### src/rtl/arith_pkg.sv
// Shared arithmetic helpers for the normalizer datapath.
package arith_pkg;

    // Width of a shift distance / leading-zero count for an n-bit operand.
    function automatic int clz_width(input int n);
        return $clog2(n);
    endfunction

    // Generic valid/data pair used by neighbouring datapath stages.
    typedef struct packed {
        logic        valid;
        logic [31:0] data;
    } hs_word_t;

endpackage

### src/rtl/normalizer_pipe_if.sv
// Handshake bundle for the normalizer: operand in, normalized result out.
interface normalizer_pipe_if #(
    parameter int N = 32
);
    import arith_pkg::*;

    localparam int D_WIDTH = clz_width(N);

    logic               in_valid;
    logic               in_ready;
    logic [N-1:0]       in_x;
    logic               out_valid;
    logic               out_ready;
    logic [N-1:0]       out_z;
    logic [D_WIDTH-1:0] out_shift;
    logic               out_zero;

    // Producer/consumer side.
    modport master (
        output in_valid, in_x, out_ready,
        input  in_ready, out_valid, out_z, out_shift, out_zero
    );

    // Normalizer side.
    modport slave (
        input  in_valid, in_x, out_ready,
        output in_ready, out_valid, out_z, out_shift, out_zero
    );

endinterface

### src/rtl/barrel_shifter.sv
// Logarithmic left barrel shifter: stage gi shifts by 2**gi when d[gi] is set.
module barrel_shifter
    import arith_pkg::*;
#(
    parameter  int N       = 32,
    localparam int D_WIDTH = clz_width(N)
) (
    input  logic [N-1:0]       x,
    input  logic [D_WIDTH-1:0] d,
    output logic [N-1:0]       y
);
    logic [N-1:0] w_stage [D_WIDTH+1];

    assign w_stage[0] = x;

    genvar gi;
    generate
        for (gi = 0; gi < D_WIDTH; gi++) begin : g_stage
            assign w_stage[gi+1] = d[gi] ? (w_stage[gi] << (1 << gi)) : w_stage[gi];
        end
    endgenerate

    assign y = w_stage[D_WIDTH];

endmodule

### src/rtl/normalizer_pipe_lzc.sv
// Combinational leading-zero counter built as a binary tree of log2 depth.
// The operand is padded at the LSB end with zeros up to a power of two, so
// padding never contributes a leading one. An all-zero operand reports
// count 0 with zero = 1.
module leading_zero_counter
    import arith_pkg::*;
#(
    parameter  int N       = 32,
    localparam int D_WIDTH = clz_width(N)
) (
    input  logic [N-1:0]       x,
    output logic [D_WIDTH-1:0] count,
    output logic               zero
);
    localparam int P = 1 << D_WIDTH;

    logic [P-1:0] w_x_pad;

    generate
        if (P > N) begin : g_pad
            assign w_x_pad = {x, {(P-N){1'b0}}};
        end else begin : g_nopad
            assign w_x_pad = x;
        end
    endgenerate

    // Level 0 holds one node per bit, node 0 being the MSB. Each higher level
    // merges pairs: the left child covers the more significant half.
    genvar gi, gj;
    generate
        for (gi = 0; gi <= D_WIDTH; gi++) begin : g_lvl
            localparam int NODES = P >> gi;
            logic               w_v [NODES];
            logic [D_WIDTH-1:0] w_c [NODES];
            for (gj = 0; gj < NODES; gj++) begin : g_node
                if (gi == 0) begin : g_leaf
                    assign w_v[gj] = w_x_pad[P-1-gj];
                    assign w_c[gj] = '0;
                end else begin : g_merge
                    localparam logic [D_WIDTH-1:0] WEIGHT = D_WIDTH'(1 << (gi - 1));
                    logic               w_v_hi, w_v_lo;
                    logic [D_WIDTH-1:0] w_c_hi, w_c_lo;
                    assign w_v_hi  = g_lvl[gi-1].w_v[2*gj];
                    assign w_v_lo  = g_lvl[gi-1].w_v[2*gj+1];
                    assign w_c_hi  = g_lvl[gi-1].w_c[2*gj];
                    assign w_c_lo  = g_lvl[gi-1].w_c[2*gj+1];
                    assign w_v[gj] = w_v_hi | w_v_lo;
                    assign w_c[gj] = w_v_hi ? w_c_hi : (w_c_lo | WEIGHT);
                end
            end
        end
    endgenerate

    assign zero  = ~g_lvl[D_WIDTH].w_v[0];
    assign count = zero ? '0 : g_lvl[D_WIDTH].w_c[0];

endmodule

### src/rtl/normalizer_pipe.sv
// Two-stage left normalizer: stage 1 registers the operand with its
// leading-zero count, stage 2 registers the shifted result. Both stages use
// a skid-free valid/ready scheme that advances whenever the stage ahead
// frees up, giving one result per cycle at a latency of two edges.
module normalizer_pipe
    import arith_pkg::*;
#(
    parameter int N = 32
) (
    input logic             clk,
    input logic             rst_n,
    normalizer_pipe_if.slave bus
);
    localparam int D_WIDTH = clz_width(N);

    logic               r_s1_valid;
    logic [N-1:0]       r_s1_x;
    logic [D_WIDTH-1:0] r_s1_lzc;
    logic               r_s1_zero;

    logic               r_out_valid;
    logic [N-1:0]       r_out_z;
    logic [D_WIDTH-1:0] r_out_shift;
    logic               r_out_zero;

    logic [D_WIDTH-1:0] w_lzc;
    logic               w_zero;
    logic [N-1:0]       w_shifted;
    logic               w_s1_en;
    logic               w_s2_en;

    leading_zero_counter #(.N(N)) u_lzc (
        .x     (bus.in_x),
        .count (w_lzc),
        .zero  (w_zero)
    );

    barrel_shifter #(.N(N)) u_shift (
        .x (r_s1_x),
        .d (r_s1_lzc),
        .y (w_shifted)
    );

    assign w_s2_en = !r_out_valid || out_ready_w();
    assign w_s1_en = !r_s1_valid || w_s2_en;

    function automatic logic out_ready_w();
        return bus.out_ready;
    endfunction

    // Stage 1: capture operand, its leading-zero count and zero flag.
    always_ff @(posedge clk or negedge rst_n) begin
        if (!rst_n) begin
            r_s1_valid <= 1'b0;
            r_s1_x     <= '0;
            r_s1_lzc   <= '0;
            r_s1_zero  <= 1'b0;
        end else if (w_s1_en) begin
            r_s1_valid <= bus.in_valid;
            r_s1_x     <= bus.in_x;
            r_s1_lzc   <= w_lzc;
            r_s1_zero  <= w_zero;
        end
    end

    // Stage 2: capture the shifted result; holds while the consumer stalls.
    always_ff @(posedge clk or negedge rst_n) begin
        if (!rst_n) begin
            r_out_valid <= 1'b0;
            r_out_z     <= '0;
            r_out_shift <= '0;
            r_out_zero  <= 1'b0;
        end else if (w_s2_en) begin
            r_out_valid <= r_s1_valid;
            r_out_z     <= w_shifted;
            r_out_shift <= r_s1_lzc;
            r_out_zero  <= r_s1_zero;
        end
    end

    assign bus.in_ready  = w_s1_en;
    assign bus.out_valid = r_out_valid;
    assign bus.out_z     = r_out_z;
    assign bus.out_shift = r_out_shift;
    assign bus.out_zero  = r_out_zero;

endmodule

### src/flat_wrapper.sv
// flat-port wrapper written by rule: the top's interface ports become plain ports
module normalizer_pipe_flat import arith_pkg::*;
#(
    parameter int N = 32
)
  (clk, rst_n, bus_in_valid, bus_in_x, bus_out_ready, bus_in_ready, bus_out_valid, bus_out_z, bus_out_shift, bus_out_zero);
  normalizer_pipe_if #(.N(N)) bus_i ();
  input logic clk;
  input logic rst_n;
  input wire logic [$bits(bus_i.in_valid)-1:0] bus_in_valid;
  input wire logic [$bits(bus_i.in_x)-1:0] bus_in_x;
  input wire logic [$bits(bus_i.out_ready)-1:0] bus_out_ready;
  output wire logic [$bits(bus_i.in_ready)-1:0] bus_in_ready;
  output wire logic [$bits(bus_i.out_valid)-1:0] bus_out_valid;
  output wire logic [$bits(bus_i.out_z)-1:0] bus_out_z;
  output wire logic [$bits(bus_i.out_shift)-1:0] bus_out_shift;
  output wire logic [$bits(bus_i.out_zero)-1:0] bus_out_zero;
  assign bus_i.in_valid = bus_in_valid;
  assign bus_i.in_x = bus_in_x;
  assign bus_i.out_ready = bus_out_ready;
  assign bus_in_ready = bus_i.in_ready;
  assign bus_out_valid = bus_i.out_valid;
  assign bus_out_z = bus_i.out_z;
  assign bus_out_shift = bus_i.out_shift;
  assign bus_out_zero = bus_i.out_zero;
  normalizer_pipe #(.N(N)) u_core (.clk(clk), .rst_n(rst_n), .bus(bus_i));
endmodule
### config.mk
export PLATFORM = asap7
export DESIGN_NAME = normalizer_pipe_flat
export DESIGN_NICKNAME = d
export VERILOG_FILES = /design/src/rtl/arith_pkg.sv /design/src/rtl/normalizer_pipe_if.sv /design/src/rtl/barrel_shifter.sv /design/src/rtl/normalizer_pipe_lzc.sv /design/src/rtl/normalizer_pipe.sv /design/src/flat_wrapper.sv
export SDC_FILE = /design/constraint.sdc
export NUM_CORES = 1
export LEC_CHECK = 0
export BUFFER_PORTS_ARGS = -buffer_cell BUFx2_ASAP7_75t_R
export CAP_MARGIN = 20
export CELL_PAD_IN_SITES_DETAIL_PLACEMENT = 0
export CELL_PAD_IN_SITES_GLOBAL_PLACEMENT = 1
export CORE_MARGIN = 2.5
export CORE_UTILIZATION = 47
export CORNER = TC
export CTS_CLUSTER_SIZE = 20
export DETAILED_ROUTE_END_ITERATION = 10
export PLACE_DENSITY_LB_ADDON = 0.2
export SKIP_CTS_REPAIR_TIMING = 1
export SLEW_MARGIN = 15
export SYNTH_ARGS = -nofsm -noshare
export SYNTH_HDL_FRONTEND = slang
export SYNTH_SLANG_ARGS = --single-unit
### constraint.sdc
# times in ps, capacitances in fF
create_clock -name clk -period 390 [get_ports clk]
set_input_delay 39 -clock clk [delete_from_list [all_inputs] [get_ports clk]]
set_output_delay 39 -clock clk [all_outputs]
set_load 2 [all_outputs]
### asap7_excerpts/config.mk
# Excerpt of asap7/config.mk
# A value set with ?= is a default, which the design's own settings replace.
export DONT_USE_CELLS          = *x1p*_ASAP7* *xp*_ASAP7*
export DONT_USE_CELLS          += SDF* ICG*
export PLACE_DENSITY ?= 0.60
export MIN_ROUTING_LAYER       ?= M2
export MIN_CLK_ROUTING_LAYER   ?= M4
export MAX_ROUTING_LAYER       ?= M7
### asap7_excerpts/tech.lef
# Excerpt of asap7/lef/asap7_tech_1x_201209.lef
LAYER M2
  TYPE ROUTING ;
  DIRECTION HORIZONTAL ;
  WIDTH 0.018 ;
  PITCH 0.045 0.036 ;
END M2
LAYER M3
  TYPE ROUTING ;
  DIRECTION VERTICAL ;
  PITCH 0.036 ;
  WIDTH 0.018 ;
END M3
LAYER M4
  TYPE ROUTING ;
  DIRECTION HORIZONTAL ;
  PITCH 0.048 ;
  WIDTH 0.024 ;
END M4
LAYER M5
  TYPE ROUTING ;
  DIRECTION VERTICAL ;
  PITCH 0.048 ;
  WIDTH 0.024 ;
END M5
LAYER M6
  TYPE ROUTING ;
  DIRECTION HORIZONTAL ;
  PITCH 0.064 ;
  WIDTH 0.032 ;
END M6
LAYER M7
  TYPE ROUTING ;
  DIRECTION VERTICAL ;
  PITCH 0.064 ;
  WIDTH 0.032 ;
  TYPE ROUTING ;
  DIRECTION VERTICAL ;
END M7
# Excerpt of asap7/lef/asap7sc7p5t_28_R_1x_220121a.lef
SITE asap7sc7p5t
  CLASS CORE ;
  SIZE 0.054 BY 0.270 ;
END asap7sc7p5t
### asap7_excerpts/setRC.tcl
# Excerpt of asap7/setRC.tcl
# Resistance in kohm and capacitance in fF, per um of wire. Final timing uses extracted values instead.
set_layer_rc -layer M2 -resistance 4.62311E-02 -capacitance 1.84542E-01
set_layer_rc -layer M3 -resistance 3.63251E-02 -capacitance 1.53955E-01
set_layer_rc -layer M4 -resistance 2.03083E-02 -capacitance 1.89434E-01
set_layer_rc -layer M5 -resistance 1.93005E-02 -capacitance 1.71593E-01
set_layer_rc -layer M6 -resistance 1.18619E-02 -capacitance 1.76146E-01
set_layer_rc -layer M7 -resistance 1.25311E-02 -capacitance 1.47030E-01
set_wire_rc -signal -resistance 3.23151E-02 -capacitance 1.73323E-01
set_wire_rc -clock -resistance 5.13971E-02 -capacitance 1.44549E-01
### asap7_excerpts/cells.lib
/* Excerpt of the cell library that the flow read, with its values unchanged. It holds, for a
   selection of cell families, the type with the most total area after synthesis (run 1). It also
   covers part of the worst setup path after synthesis (run 1). Delay tables are given for some arcs
   of that path, cut to the rows and columns near its slews and loads. Of an arc's conditions, only
   those that set its delay on the path are kept. Units and nominal conditions, the same in each
   file, are given once. Other cells, attributes and tables are omitted. */
/* asap7/lib/NLDM/asap7sc7p5t_AO_RVT_TT_nldm_211120.lib.gz */
library (asap7sc7p5t_AO_RVT_TT_nldm_211120) {
  delay_model : table_lookup;
  capacitive_load_unit (1,ff);
  leakage_power_unit : "1pW";
  time_unit : "1ps";
  voltage_unit : "1V";
  input_threshold_pct_fall : 50;
  input_threshold_pct_rise : 50;
  nom_temperature : 25;
  nom_voltage : 0.7;
  output_threshold_pct_fall : 50;
  output_threshold_pct_rise : 50;
  slew_lower_threshold_pct_fall : 10;
  slew_lower_threshold_pct_rise : 10;
  slew_upper_threshold_pct_fall : 90;
  slew_upper_threshold_pct_rise : 90;
  operating_conditions (PVT_0P7V_25C) {
    process : 1;
    temperature : 25;
    voltage : 0.7;
  }
  lu_table_template (delay_template_7x7_x1) {
    variable_1 : input_net_transition;
    variable_2 : total_output_net_capacitance;
  }
  cell (AO21x1_ASAP7_75t_R) {
    area : 0.08748;
    leakage_power () {
      value : 121.333;
    }
    pin (Y) {
      direction : output;
      function : "(A1 * A2) + (B)";
      timing () {
        related_pin : "B";
        timing_sense : positive_unate;
        timing_type : combinational;
        when : "(!A1 * A2)";
        cell_fall (delay_template_7x7_x1) {
          index_1 ("5, 10");
          index_2 ("0.72, 1.44");
          values ( \
            "20.81, 23.8612", \
            "22.0584, 25.1099" \
          );
        }
      }
    }
    pin (A1) {
      direction : input;
      capacitance : 0.556025;
    }
    pin (A2) {
      direction : input;
      capacitance : 0.57002;
    }
    pin (B) {
      direction : input;
      capacitance : 0.570737;
    }
  }
}
/* asap7/lib/NLDM/asap7sc7p5t_INVBUF_RVT_TT_nldm_220122.lib.gz */
library (asap7sc7p5t_INVBUF_RVT_TT_nldm_211120) {
  lu_table_template (delay_template_7x7_x1) {
    variable_1 : input_net_transition;
    variable_2 : total_output_net_capacitance;
  }
  cell (BUFx3_ASAP7_75t_R) {
    area : 0.08748;
    pin (Y) {
      direction : output;
      function : "A";
      timing () {
        related_pin : "A";
        timing_sense : positive_unate;
        timing_type : combinational;
        cell_fall (delay_template_7x7_x1) {
          index_1 ("20, 40");
          index_2 ("5.76, 11.52");
          values ( \
            "27.9728, 34.4761", \
            "34.4179, 41.1153" \
          );
        }
      }
    }
    pin (A) {
      direction : input;
      capacitance : 0.62959;
    }
  }
}
/* asap7/lib/NLDM/asap7sc7p5t_OA_RVT_TT_nldm_211120.lib.gz */
library (asap7sc7p5t_OA_RVT_TT_nldm_211120) {
  lu_table_template (delay_template_7x7_x1) {
    variable_1 : input_net_transition;
    variable_2 : total_output_net_capacitance;
  }
  cell (OA21x2_ASAP7_75t_R) {
    area : 0.10206;
    leakage_power () {
      value : 177.822;
    }
    pin (Y) {
      direction : output;
      function : "(A1 * B) + (A2 * B)";
      timing () {
        related_pin : "A2";
        timing_sense : positive_unate;
        timing_type : combinational;
        cell_fall (delay_template_7x7_x1) {
          index_1 ("10, 20");
          index_2 ("1.44, 2.88");
          values ( \
            "25.1128, 28.5773", \
            "28.2634, 31.7266" \
          );
        }
      }
    }
    pin (A1) {
      direction : input;
      capacitance : 0.554684;
    }
    pin (A2) {
      direction : input;
      capacitance : 0.584891;
    }
    pin (B) {
      direction : input;
      capacitance : 0.572654;
    }
  }
}
/* asap7/lib/NLDM/asap7sc7p5t_SEQ_RVT_TT_nldm_220123.lib */
library (asap7sc7p5t_SEQ_RVT_TT_nldm_220123) {
  lu_table_template (delay_template_7x7) {
    variable_1 : input_net_transition;
    variable_2 : total_output_net_capacitance;
  }
  cell (DFFASRHQNx1_ASAP7_75t_R) {
    area : 0.37908;
    leakage_power () {
      value : 288.555;
    }
    pin (QN) {
      direction : output;
      function : "IQN";
      timing () {
        related_pin : "CLK";
        timing_sense : non_unate;
        timing_type : rising_edge;
        cell_fall (delay_template_7x7) {
          index_1 ("5, 10");
          index_2 ("0.72, 1.44, 2.88");
          values ( \
            "52.3163, 58.133, 67.2161", \
            "54.0278, 59.8579, 68.9454" \
          );
        }
      }
    }
    pin (CLK) {
      direction : input;
      capacitance : 0.462899;
    }
    pin (D) {
      direction : input;
      capacitance : 0.561679;
    }
    pin (RESETN) {
      direction : input;
      capacitance : 0.73979;
    }
    pin (SETN) {
      direction : input;
      capacitance : 1.07945;
    }
    ff (IQN,IQNN) {
      clear : "!SETN";
      clocked_on : "CLK";
      next_state : "!D";
      preset : "!RESETN";
    }
  }
}
# Use of the excerpt's cells after synthesis (run 1)
# synth_cells_by_type
cell_type,count,total_area_um2
DFFASRHQNx1,78,29.568
AO21x1,70,6.124
OA21x2,50,5.103
BUFx3,6,0.525
other types (25),387,34.569
total,591,75.889

# Worst setup path after synthesis (run 1), arc by arc
# OpenSTA, ideal clock, no wires.
# synth_path_start
kind,reg-to-reg
launch_clk_at_ps,0.0
# synth_path_arcs
cell_type,arc,edge_in_out,input_transition_ps,fanout,load_cap_fF,cell_delay_ps,t_out_ps
DFFASRHQNx1,CLK -> QN,rise -> fall,0.0,4,2.33,62.0,62.0
BUFx3,A -> Y,fall -> fall,34.2,10,7.55,34.6,96.6
BUFx3,A -> Y,fall -> fall,21.9,10,6.25,29.1,125.7
OA21x2,A2 -> Y,fall -> fall,18.7,4,2.78,31.1,156.8
AO22x1,B1 -> Y,fall -> fall,15.8,2,1.17,30.1,187.0
OA21x2,A2 -> Y,fall -> fall,14.6,1,0.57,24.5,211.4
AO21x1,B -> Y,fall -> fall,8.5,1,0.59,21.1,232.5
AO222x2,C1 -> Y,fall -> fall,9.2,1,0.56,38.0,270.6
# synth_capture
arrival_time_ps,270.6
t_required_ps,381.5
setup_slack_ps,110.9

==> results of run 1 <==
[tightest hold or removal path: stages]
cell    delay (ps)
BUFx2           13
BUFx2           17
BUFx6f          43
[cell type report]
cell class                 instances  area (um^2)
tap                               92         2.68
clock buffer                      15         1.69
tie                               78         3.41
multi-input combinational        381         39.3
sequential                        78         29.6
timing repair buffer             120         9.32
fill                             856         67.0
inverter                          91         4.01
[power breakdown]
part | switching (mW) | internal, mW | total [mW]
Combinational | 0.150 | 0.136 | 0.287
Clock | 0.0762 | 0.0766 | 0.153
Sequential | 0.0213 | 0.237 | 0.259
Total | 0.248 | 0.450 | 0.698
[routing by layer]
| layer | vias up | track usage | wire, um |
|---|---|---|---|
| M6 | 0 | 0 | 0 |
| M1 | 2336 | - | - |
| M5 | 0 | 0.0220 | 70 |
| M2 | 3207 | 0.153 | 719 |
| M4 | 45 | 0.0256 | 177 |
| M7 | - | 0 | 0 |
| M3 | 342 | 0.125 | 847 |
[cells by family after synthesis]
family	share of synthesized area
AOI/OAI and AO/OA	0.345
and+or+nand+nor	0.173
buffers and inverters	0.0920
DFF	0.390
other	0.000576
[state kept, by name (all words and copies together) (netlist names)]
register / count
u_core.bus.out_valid: 1
u_core.bus.out_zero: 1
u_core.r_s1_valid: 1
u_core.bus.out_shift: 5
u_core.r_s1_x: 32
u_core.r_s1_lzc: 5
u_core.r_s1_zero: 1
u_core.bus.out_z: 32
[per-stage QoR]
step	util	worst slack (ps)	cells	hold slack, ps	total power, mW
6_report	0.573	19.9	855	11.1	0.698
5_1_grt	0.573	6.04	855	7.56	0.727
4_1_cts	0.557	7.46	821	-7.04	0.697
3_5_place_dp	0.547	81.0	806	57.3	0.547
3_3_place_gp	0.547	83.2	806	56.6	0.545
2_1_floorplan	-	111	668	17.8	0.478
[synth_stat cells, drive strengths merged (13+ instances only)]
cell type | count | share of area
NAND2 | 38 | 0.044
OA21 | 50 | 0.067
OA211 | 26 | 0.040
AO221 | 16 | 0.031
AO32 | 17 | 0.026
OR3 | 13 | 0.015
INV | 91 | 0.052
AND2 | 21 | 0.024
BUF | 40 | 0.040
AO21 | 70 | 0.081
DFFASRHQN | 78 | 0.39
NOR2 | 42 | 0.048
AO22 | 26 | 0.045
[final timing paths]
check / end / slack (ps) / cells after the start
max reg2reg: u_core.bus.out_z[30] / 73 / 6
min reg2reg: u_core.bus.out_valid / 57 / 1
min in group clk: u_core.r_s1_x[0] / 12 / 3
max in group asynchronous: u_core.r_s1_x[1] / 331 / 3
min: u_core.bus.out_shift[1] / 11 / 3
max: bus_in_ready / 20 / 5
==> impl_metrics.py, run 1 <==
metrics = {
    "run_status": {
        "status": "finished, final reports clean",
    },
    "critical_path": {
        "path_cells": "OR2x2 -> NOR2x1 -> INVx3 -> BUFx6f -> BUFx2",
        "cp_max_fo": 19,
        "r2r-start": "u_core.r_s1_lzc[1]",
        "cp.required_ps": 351,
        "worst_setup_path_end_kind": "output port",
        "worstSetupPathType": "flip-flop to output port",
        "crit_family": "buffers and inverters",
        "startpoint": "u_core.bus.out_valid",
        "cp-start-kind": "flip-flop",
        "worst-path-buf-inv": 3,
        "worstPathArrival_ps": 331,
        "slowest_stage": "DFFASRHQNx1",
        "max_stage_delay_ps": 70,
    },
    "clocking": {
        "clock_latency_ps": 64,
        "h-tree-depth": 3,
        "cts.clk_slew.worst_paths_ps": 22,
        "cts_root_buffer": "BUFx4",
        "cts_tree": "built",
        "cts_sinks": 78,
        "clockBufferDepth": 2,
        "cts_buffers": 9,
    },
    "min_path": {
        "hold_path_class": "input pin to asynchronous set/reset pin",
    },
    "global_route": {
        "track_usage": 0.0668,
        "grt_pass1_wl_mm": 2.74,
        "grt_max_degree": 85,
        "grt_overflow_total": 0,
        "grt_pass1_vias": 5171,
    },
    "routing": {
        "firstDrtPassIters": 4,
        "route.vias.total": 5930,
        "route.detailed.drc": 0,
        "wl_per_cell_um": 2.12,
        "vias_per_cell": 6.94,
        "drt_iter0_drc": 184,
        "routed_wirelength_mm": 1.81,
        "antenna_left": 0,
    },
    "die": {
        "initial_core_util": 0.484,
        "coreArea_um2": 157,
        "die_area_um2": 314,
        "rows": 46,
        "fp.dieH_um": 17.7,
        "die_w_um": 17.7,
        "io_pins": 76,
    },
    "final_layout": {
        "final_cell_mix": "BUFx2 (112), INVx1 (90), DFFASRHQNx1 (78), TIEHIx1 (78), AO21x1 (70)",
        "final_common_cell": "BUFx2",
        "fin_nets": 795,
        "syn_to_final_growth_pct": 18.6,
        "drive_gt1_frac": 0.328,
        "n_antenna_cell": 0,
        "fin_area_um2": 90.0,
    },
    "yosys": {
        "synthesis.area_um2": 75.9,
        "syn_inst": 591,
        "seq_area_frac_synth": 0.390,
        "ys_warn_count": 1,
        "synthDistinctLibCells": 29,
        "ys_async_sr_fraction": 1.00,
        "ys_seq_elements": 78,
        "synthFlopType": "DFFASRHQNx1",
        "synth.avg_cell_area_um2": 0.128,
    },
    "placed_design": {
        "postPlaceCellArea_um2": 85.8,
        "place_hpwl_mm": 1.39,
        "gp_congestion": 0.540,
        "numPortBuffers": 75,
    },
    "timing": {
        "slew_headroom": 0.541,
        "hold_viol_final": 0,
        "rsz0062_at_grt": "false",
        "finalCritPeriodShare": 0.949,
        "worstMarginPinSlew_ps": 147,
        "fin_crit_ps": 370,
        "final-setup-viol-count": 0,
        "slew_violations": 0,
        "setup-tns-final_ps": 0,
        "max_freq_mhz": 2700,
        "clock_skew_ps": 3.71,
    },
    "power_and_ir_drop": {
        "vdd.ir_drop.worst_v": 0.00180,
        "power_density_nw_per_um2": 7760,
        "p_leak_nw": 58.2,
    },
    "flow_run": {
        "drv_cap": 0,
    },
}
(Power assumes the default switching activity.)
==> run 2: changes to the inputs <==
--- a/config.mk
+++ b/config.mk
@@ -15,6 +15,7 @@
 export CTS_CLUSTER_SIZE = 20
 export DETAILED_ROUTE_END_ITERATION = 10
 export PLACE_DENSITY_LB_ADDON = 0.2
+export REMOVE_ABC_BUFFERS = 1
 export SKIP_CTS_REPAIR_TIMING = 1
 export SLEW_MARGIN = 15
 export SYNTH_ARGS = -nofsm -noshare
==> constraint.sdc (replaced) <==
# times in ps, capacitances in fF
create_clock -name clk -period 390 [get_ports clk]
set_input_delay 78 -clock clk [delete_from_list [all_inputs] [get_ports clk]]
set_output_delay 78 -clock clk [all_outputs]
set_load 2 [all_outputs]
==> run 2 against run 1 <==
Register-to-register slack worse by 20 ps. Clock-buffer cell count stayed put. Hold slack better by 22 ps. Maximum frequency is 1.8% higher. Via count is 1.6% lower. Critical endpoint unchanged. Cell count is 3.6% lower. Setup slack better by 6.6 ps. Combinational power is 2% lower. Clock skew hardly changed. Core utilization is 1.5 points lower. First-iteration DRC count is 5.4% lower. Largest cell class unchanged. Sequential share of layout area is 0.88 points higher.
==> impl_metrics.py, run 2 (synthesized netlist as in run 1, its figures left out) <==
metrics = {
    "power_and_ir_drop": {
        "p_sw_uw": 244,
        "internal_power_uw": 446,
        "combPwrFrac": 0.405,
        "power_density_nw_per_um2": 7880,
        "total_power_uw": 691,
        "p_leak_nw": 55.9,
        "netSwitchingFraction": 0.354,
        "power_frac_seq": 0.374,
        "vdd.ir_drop.worst_v": 0.00191,
        "clkPwrFrac": 0.220,
    },
    "critical_path": {
        "cp-start-kind": "flip-flop",
        "worstPathArrival_ps": 285,
        "cp.required_ps": 312,
        "worstSetupPathType": "flip-flop to output port",
        "cp_max_fo": 11,
        "worst_setup_path_end_kind": "output port",
    },
    "routing": {
        "firstDrtPassIters": 4,
        "route.vias.total": 5834,
        "vias_per_cell": 7.08,
        "wl_per_cell_um": 2.11,
        "antenna_left": 0,
        "route.detailed.drc": 0,
        "drt_iter0_drc": 174,
        "routed_wirelength_mm": 1.74,
    },
    "min_path": {
        "hold_path_class": "input pin to flip-flop",
    },
    "timing": {
        "hold_viol_final": 0,
        "fin_crit_ps": 363,
        "whs_ps": 33.2,
        "clock_skew_ps": 3.71,
        "setup-tns-final_ps": 0,
        "finalCritPeriodShare": 0.932,
        "slew_violations": 0,
        "slew_headroom": 0.573,
        "rsz0062_at_grt": "false",
        "max_freq_mhz": 2750,
        "final-setup-viol-count": 0,
        "worstMarginPinSlew_ps": 136,
    },
    "global_route": {
        "grt_pass1_wl_mm": 2.71,
        "grt_pass1_vias": 5148,
        "track_usage": 0.0652,
        "grt_overflow_total": 0,
        "grt_max_degree": 79,
    },
    "die": {
        "io_pins": 76,
        "fp.dieH_um": 17.7,
        "rows": 46,
        "die_w_um": 17.7,
        "die_area_um2": 314,
        "coreArea_um2": 157,
        "initial_core_util": 0.484,
    },
    "final_layout": {
        "final_util": 0.558,
        "final_common_cell": "INVx1",
        "syn_to_final_growth_pct": 15.5,
        "fin_nets": 764,
        "fill_cells": 866,
        "seqCellArea_um2": 29.6,
        "fin_area_um2": 87.6,
        "multi_input_area_um2": 39.3,
        "drive_gt1_frac": 0.299,
        "final_cell_mix": "INVx1 (90), BUFx2 (78), DFFASRHQNx1 (78), TIEHIx1 (78), AO21x1 (70)",
        "n_antenna_cell": 0,
    },
    "flow_run": {
        "drv_cap": 0,
    },
    "clocking": {
        "cts.clk_slew.worst_paths_ps": 23,
        "clockBufferDepth": 2,
        "cts_sinks": 78,
        "cts_buffers": 9,
        "clock_latency_ps": 64,
        "h-tree-depth": 3,
        "cts_tree": "built",
        "cts_root_buffer": "BUFx4",
    },
    "placed_design": {
        "numPortBuffers": 75,
        "gp_congestion": 0.564,
        "postPlaceCellArea_um2": 85.9,
        "place_hpwl_mm": 1.38,
    },
    "run_status": {
        "status": "finished, final reports clean",
    },
}
==> run 2: changes by cell type in the layout (fill, tap and decap cells not counted) <==
cell / change
BUFx2: -34
BUFx3: +4
BUFx10: -1
INVx2: +1
INVx3: -1
==> run 2: critical path, stage by stage, from the launching register on <==
cell and delay, ps:
DFFASRHQNx1 69, OR2x2 45, NOR2x1 36, INVx2 33, BUFx2 33
==> run 2: per-layer routing <==
metal / share of wire / track usage / vias to the layer above / wire length, um
M1: - / - / 2274 / -
M2: 0.42 / 0.151 / 3223 / 725
M3: 0.47 / 0.125 / 281 / 814
M4: 0.080 / 0.0203 / 54 / 139
M5: 0.035 / 0.0214 / 2 / 60
M6: 0 / 0 / 0 / 0
M7: 0 / 0 / - / 0
==> run 2: final timing paths <==
check                                          start  cells after the start  slack [ps]                      end
worst max-delay path            u_core.bus.out_valid                      4          27             bus_in_ready
max in group asynchronous                      rst_n                      2         310        u_core.r_s1_x[10]
min in group asynchronous                      rst_n                      2          40  u_core.bus.out_shift[3]
worst min register to register     u_core.r_s1_valid                      1          58     u_core.bus.out_valid
worst min-delay path                    bus_in_x[16]                      2          33        u_core.r_s1_x[16]
worst max register to register    u_core.r_s1_lzc[2]                      6          53     u_core.bus.out_z[25]
==> run 2: metrics by stage <==
step,worst slack (ps),cells
global placement,54.2,809
finish,26.5,824
CTS,24.3,824
global route,13.9,824
detailed placement,51.4,809
floorplan,-138,628
==> run 2: cell type report <==
| class | instances | area share |
|---|---|---|
| Multi-Input combinational cell | 381 | 0.448 |
| Timing Repair Buffer | 89 | 0.0797 |
| Tie cell | 78 | 0.0389 |
| Clock buffer | 15 | 0.0193 |
| Inverter | 91 | 0.0456 |
| Sequential cell | 78 | 0.337 |
| Tap cell | 92 | 0.0306 |
==> run 2: power by group through the flow <==
stage          clock network, mW  logic (mW)  registers, mW
5_1_grt                    0.161       0.297          0.261
6_report                   0.152       0.280          0.259
3_3_place_gp                   0       0.280          0.264
4_1_cts                    0.154       0.282          0.259
3_5_place_dp                   0       0.282          0.264
2_1_floorplan                  0       0.203          0.271
==> run 3: changes to the inputs <==
--- a/config.mk
+++ b/config.mk
@@ -10,7 +10,7 @@
 export CELL_PAD_IN_SITES_DETAIL_PLACEMENT = 0
 export CELL_PAD_IN_SITES_GLOBAL_PLACEMENT = 1
 export CORE_MARGIN = 2.5
-export CORE_UTILIZATION = 47
+export CORE_UTILIZATION = 45
 export CORNER = TC
 export CTS_CLUSTER_SIZE = 20
 export DETAILED_ROUTE_END_ITERATION = 10
@@ -20,4 +20,6 @@
 export SLEW_MARGIN = 15
 export SYNTH_ARGS = -nofsm -noshare
 export SYNTH_HDL_FRONTEND = slang
+export SYNTH_HIERARCHICAL = 1
+export SYNTH_MINIMUM_KEEP_SIZE = 0
 export SYNTH_SLANG_ARGS = --single-unit
==> run 3 against run 2 <==
Total power is 10% higher. Critical path depth up 5. Maximum frequency rose by 2.3%. Clock skew increased by 2.1 ps. Combinational power grew 22%. Die area is 19% higher. Largest cell class unchanged. Largest power group unchanged.
==> impl_metrics.py, run 3 <==
metrics = {
    "run_status": {
        "status": "finished, final reports clean",
    },
    "timing": {
        "slew_violations": 0,
        "hold_viol_final": 0,
        "finalWorstSetupSlack_ps": 34.7,
        "setup-tns-final_ps": 0,
        "slew_headroom": 0.530,
        "max_freq_mhz": 2810,
        "rsz0062_at_grt": "false",
        "final-setup-viol-count": 0,
        "fin_crit_ps": 355,
        "finalCritPeriodShare": 0.911,
        "whs_ps": 29.4,
        "worstMarginPinSlew_ps": 150,
        "clock_skew_ps": 5.81,
    },
    "critical_path": {
        "cp-start-kind": "flip-flop",
        "worstSetupPathType": "flip-flop to flip-flop",
        "worst_setup_path_end_kind": "flip-flop",
        "cp_max_fo": 29,
        "worstPathArrival_ps": 403,
        "cp.required_ps": 438,
    },
    "die": {
        "die_area_um2": 373,
        "initial_core_util": 0.461,
        "die_w_um": 19.3,
        "fp.dieH_um": 19.3,
        "rows": 52,
        "coreArea_um2": 200,
        "io_pins": 76,
    },
    "yosys": {
        "synth_comb_area_leader": "compound AO/OA/AOI/OAI gates",
        "synth_fa_ha_area_frac": 0,
        "synth_compound_area_frac": 0.350,
        "synth_xor_area_frac": 0,
        "synth.area.top_cells": "DFFASRHQNx1 (32%), INVx1 (7.3%), OA21x2 (6.0%)",
        "syn_inst": 752,
        "ys_seq_elements": 78,
        "synth_most_common_cell": "INVx1",
        "yosys.area_share.simple": 0.189,
        "synthesis.area_um2": 92.3,
        "netlist_top_cells_count": "INVx1 (153), DFFASRHQNx1 (78), AO21x1 (57), OA21x2 (54), OR4x1 (47)",
        "synth.avg_cell_area_um2": 0.123,
        "ys_async_sr_fraction": 1.00,
        "synth_top_area_frac": 0.320,
        "seq_area_frac_synth": 0.320,
        "synthDistinctLibCells": 44,
        "synthFlopType": "DFFASRHQNx1",
        "ys_warn_count": 35,
        "yosys.area.top_type": "DFFASRHQNx1",
    },
    "final_layout": {
        "fin_area_um2": 102,
        "final_common_cell": "INVx1",
        "final_cell_mix": "INVx1 (152), DFFASRHQNx1 (78), TIEHIx1 (78), BUFx2 (75), AO21x1 (57)",
        "drive_gt1_frac": 0.284,
        "syn_to_final_growth_pct": 10.7,
        "fin_nets": 912,
        "final_util": 0.510,
        "fill_cells": 1151,
        "n_antenna_cell": 0,
        "instances_no_fill": 985,
    },
    "power_and_ir_drop": {
        "total_power_uw": 762,
        "p_leak_nw": 69.9,
        "vdd.ir_drop.worst_v": 0.00229,
        "power_density_nw_per_um2": 7460,
    },
    "clocking": {
        "cts_sinks": 78,
        "cts_tree": "built",
        "h-tree-depth": 3,
        "cts_buffers": 9,
        "clock_latency_ps": 67,
        "cts_root_buffer": "BUFx4",
        "clockBufferDepth": 2,
        "cts.clk_slew.worst_paths_ps": 29,
    },
    "global_route": {
        "grt_max_degree": 65,
        "grt_pass1_wl_mm": 3.34,
        "grt_overflow_total": 0,
        "track_usage": 0.0679,
        "grt_pass1_vias": 6562,
    },
    "placed_design": {
        "gp_congestion": 0.573,
        "placed_cells": 969,
        "postPlaceCellArea_um2": 100,
        "numPortBuffers": 75,
        "place_hpwl_mm": 1.71,
        "dp_slack_ps": 44.6,
    },
    "min_path": {
        "hold_path_class": "input pin to flip-flop",
    },
    "routing": {
        "vias_per_cell": 7.08,
        "antenna_left": 0,
        "wl_per_cell_um": 2.14,
        "drt_iter0_drc": 146,
        "firstDrtPassIters": 4,
        "route.vias.total": 6978,
        "route.detailed.drc": 0,
        "routed_wirelength_mm": 2.11,
    },
    "flow_run": {
        "drv_cap": 0,
    },
}
run 3: cell types whose count changed after synthesis, moves of 10 or more:
cell / change
AND2x2: +11
AO21x1: -13
AO32x1: -14
AOI21x1: +18
AOI22x1: +10
INVx1: +62
NOR2x1: -24
OAI21x1: +39
OR4x1: +40
run 3: final timing paths:
check,from,slack (ps),to,cells past startpoint
worst min register to register,u_core/bus.out_shift[3],57,u_core/bus.out_shift[3],1
worst max register to register,u_core/r_s1_lzc[0],35,u_core/bus.out_z[24],9
min in group asynchronous,rst_n,31,u_core/bus.out_z[23],1
max in group asynchronous,rst_n,248,u_core/r_s1_x[3],2
worst max-delay path,u_core/r_s1_lzc[0],35,u_core/bus.out_z[24],9
worst min-delay path,bus_in_x[30],29,u_core/r_s1_x[30],3
run 3: kinds of logic (layout without fill, tap and decap cells):
logic type             after synthesis  in the layout
AOI/OAI and AO/OA                  278            278
buffers and inverters              212            264
and+or+nand+nor                    183            183
DFF                                 78             78
other                                1             78
run 3: per-layer routing:
metal | routed length [um] | GRT usage | share of wire | vias up
M7 | 0 | 0 | 0 | -
M6 | 0 | 0 | 0 | 0
M5 | 58 | 0.0183 | 0.027 | 0
M4 | 180 | 0.0212 | 0.085 | 42
M3 | 1040 | 0.139 | 0.49 | 324
M2 | 831 | 0.150 | 0.39 | 3853
M1 | - | - | - | 2759
run 3: critical path, stage by stage (launching register included):
cell and delay, ps:
DFFASRHQNx1 69, INVx1 19, BUFx6f 30, NOR2x1 61
AND3x1 45, OR2x2 25, AND2x2 19, AO221x1 23
OA21x2 22, AO21x1 16
run 3: area by class of cell:
cell class	instances	area [um^2]	share of cell area
clock buffers	12	1.50	0.0147
clock inverters	4	0.627	0.00614
inverters	154	6.79	0.0665
multi-input cells	461	49.8	0.487
flip-flops and latches	78	29.6	0.289
well taps	104	3.03	0.0297
tie cells	78	3.41	0.0334
repair buffers	94	7.48	0.0732
run 3: power by group:
part	switching, mW	internal [mW]	total, mW
registers	0.0159	0.237	0.253
clock network	0.0905	0.0780	0.169
logic	0.188	0.153	0.341
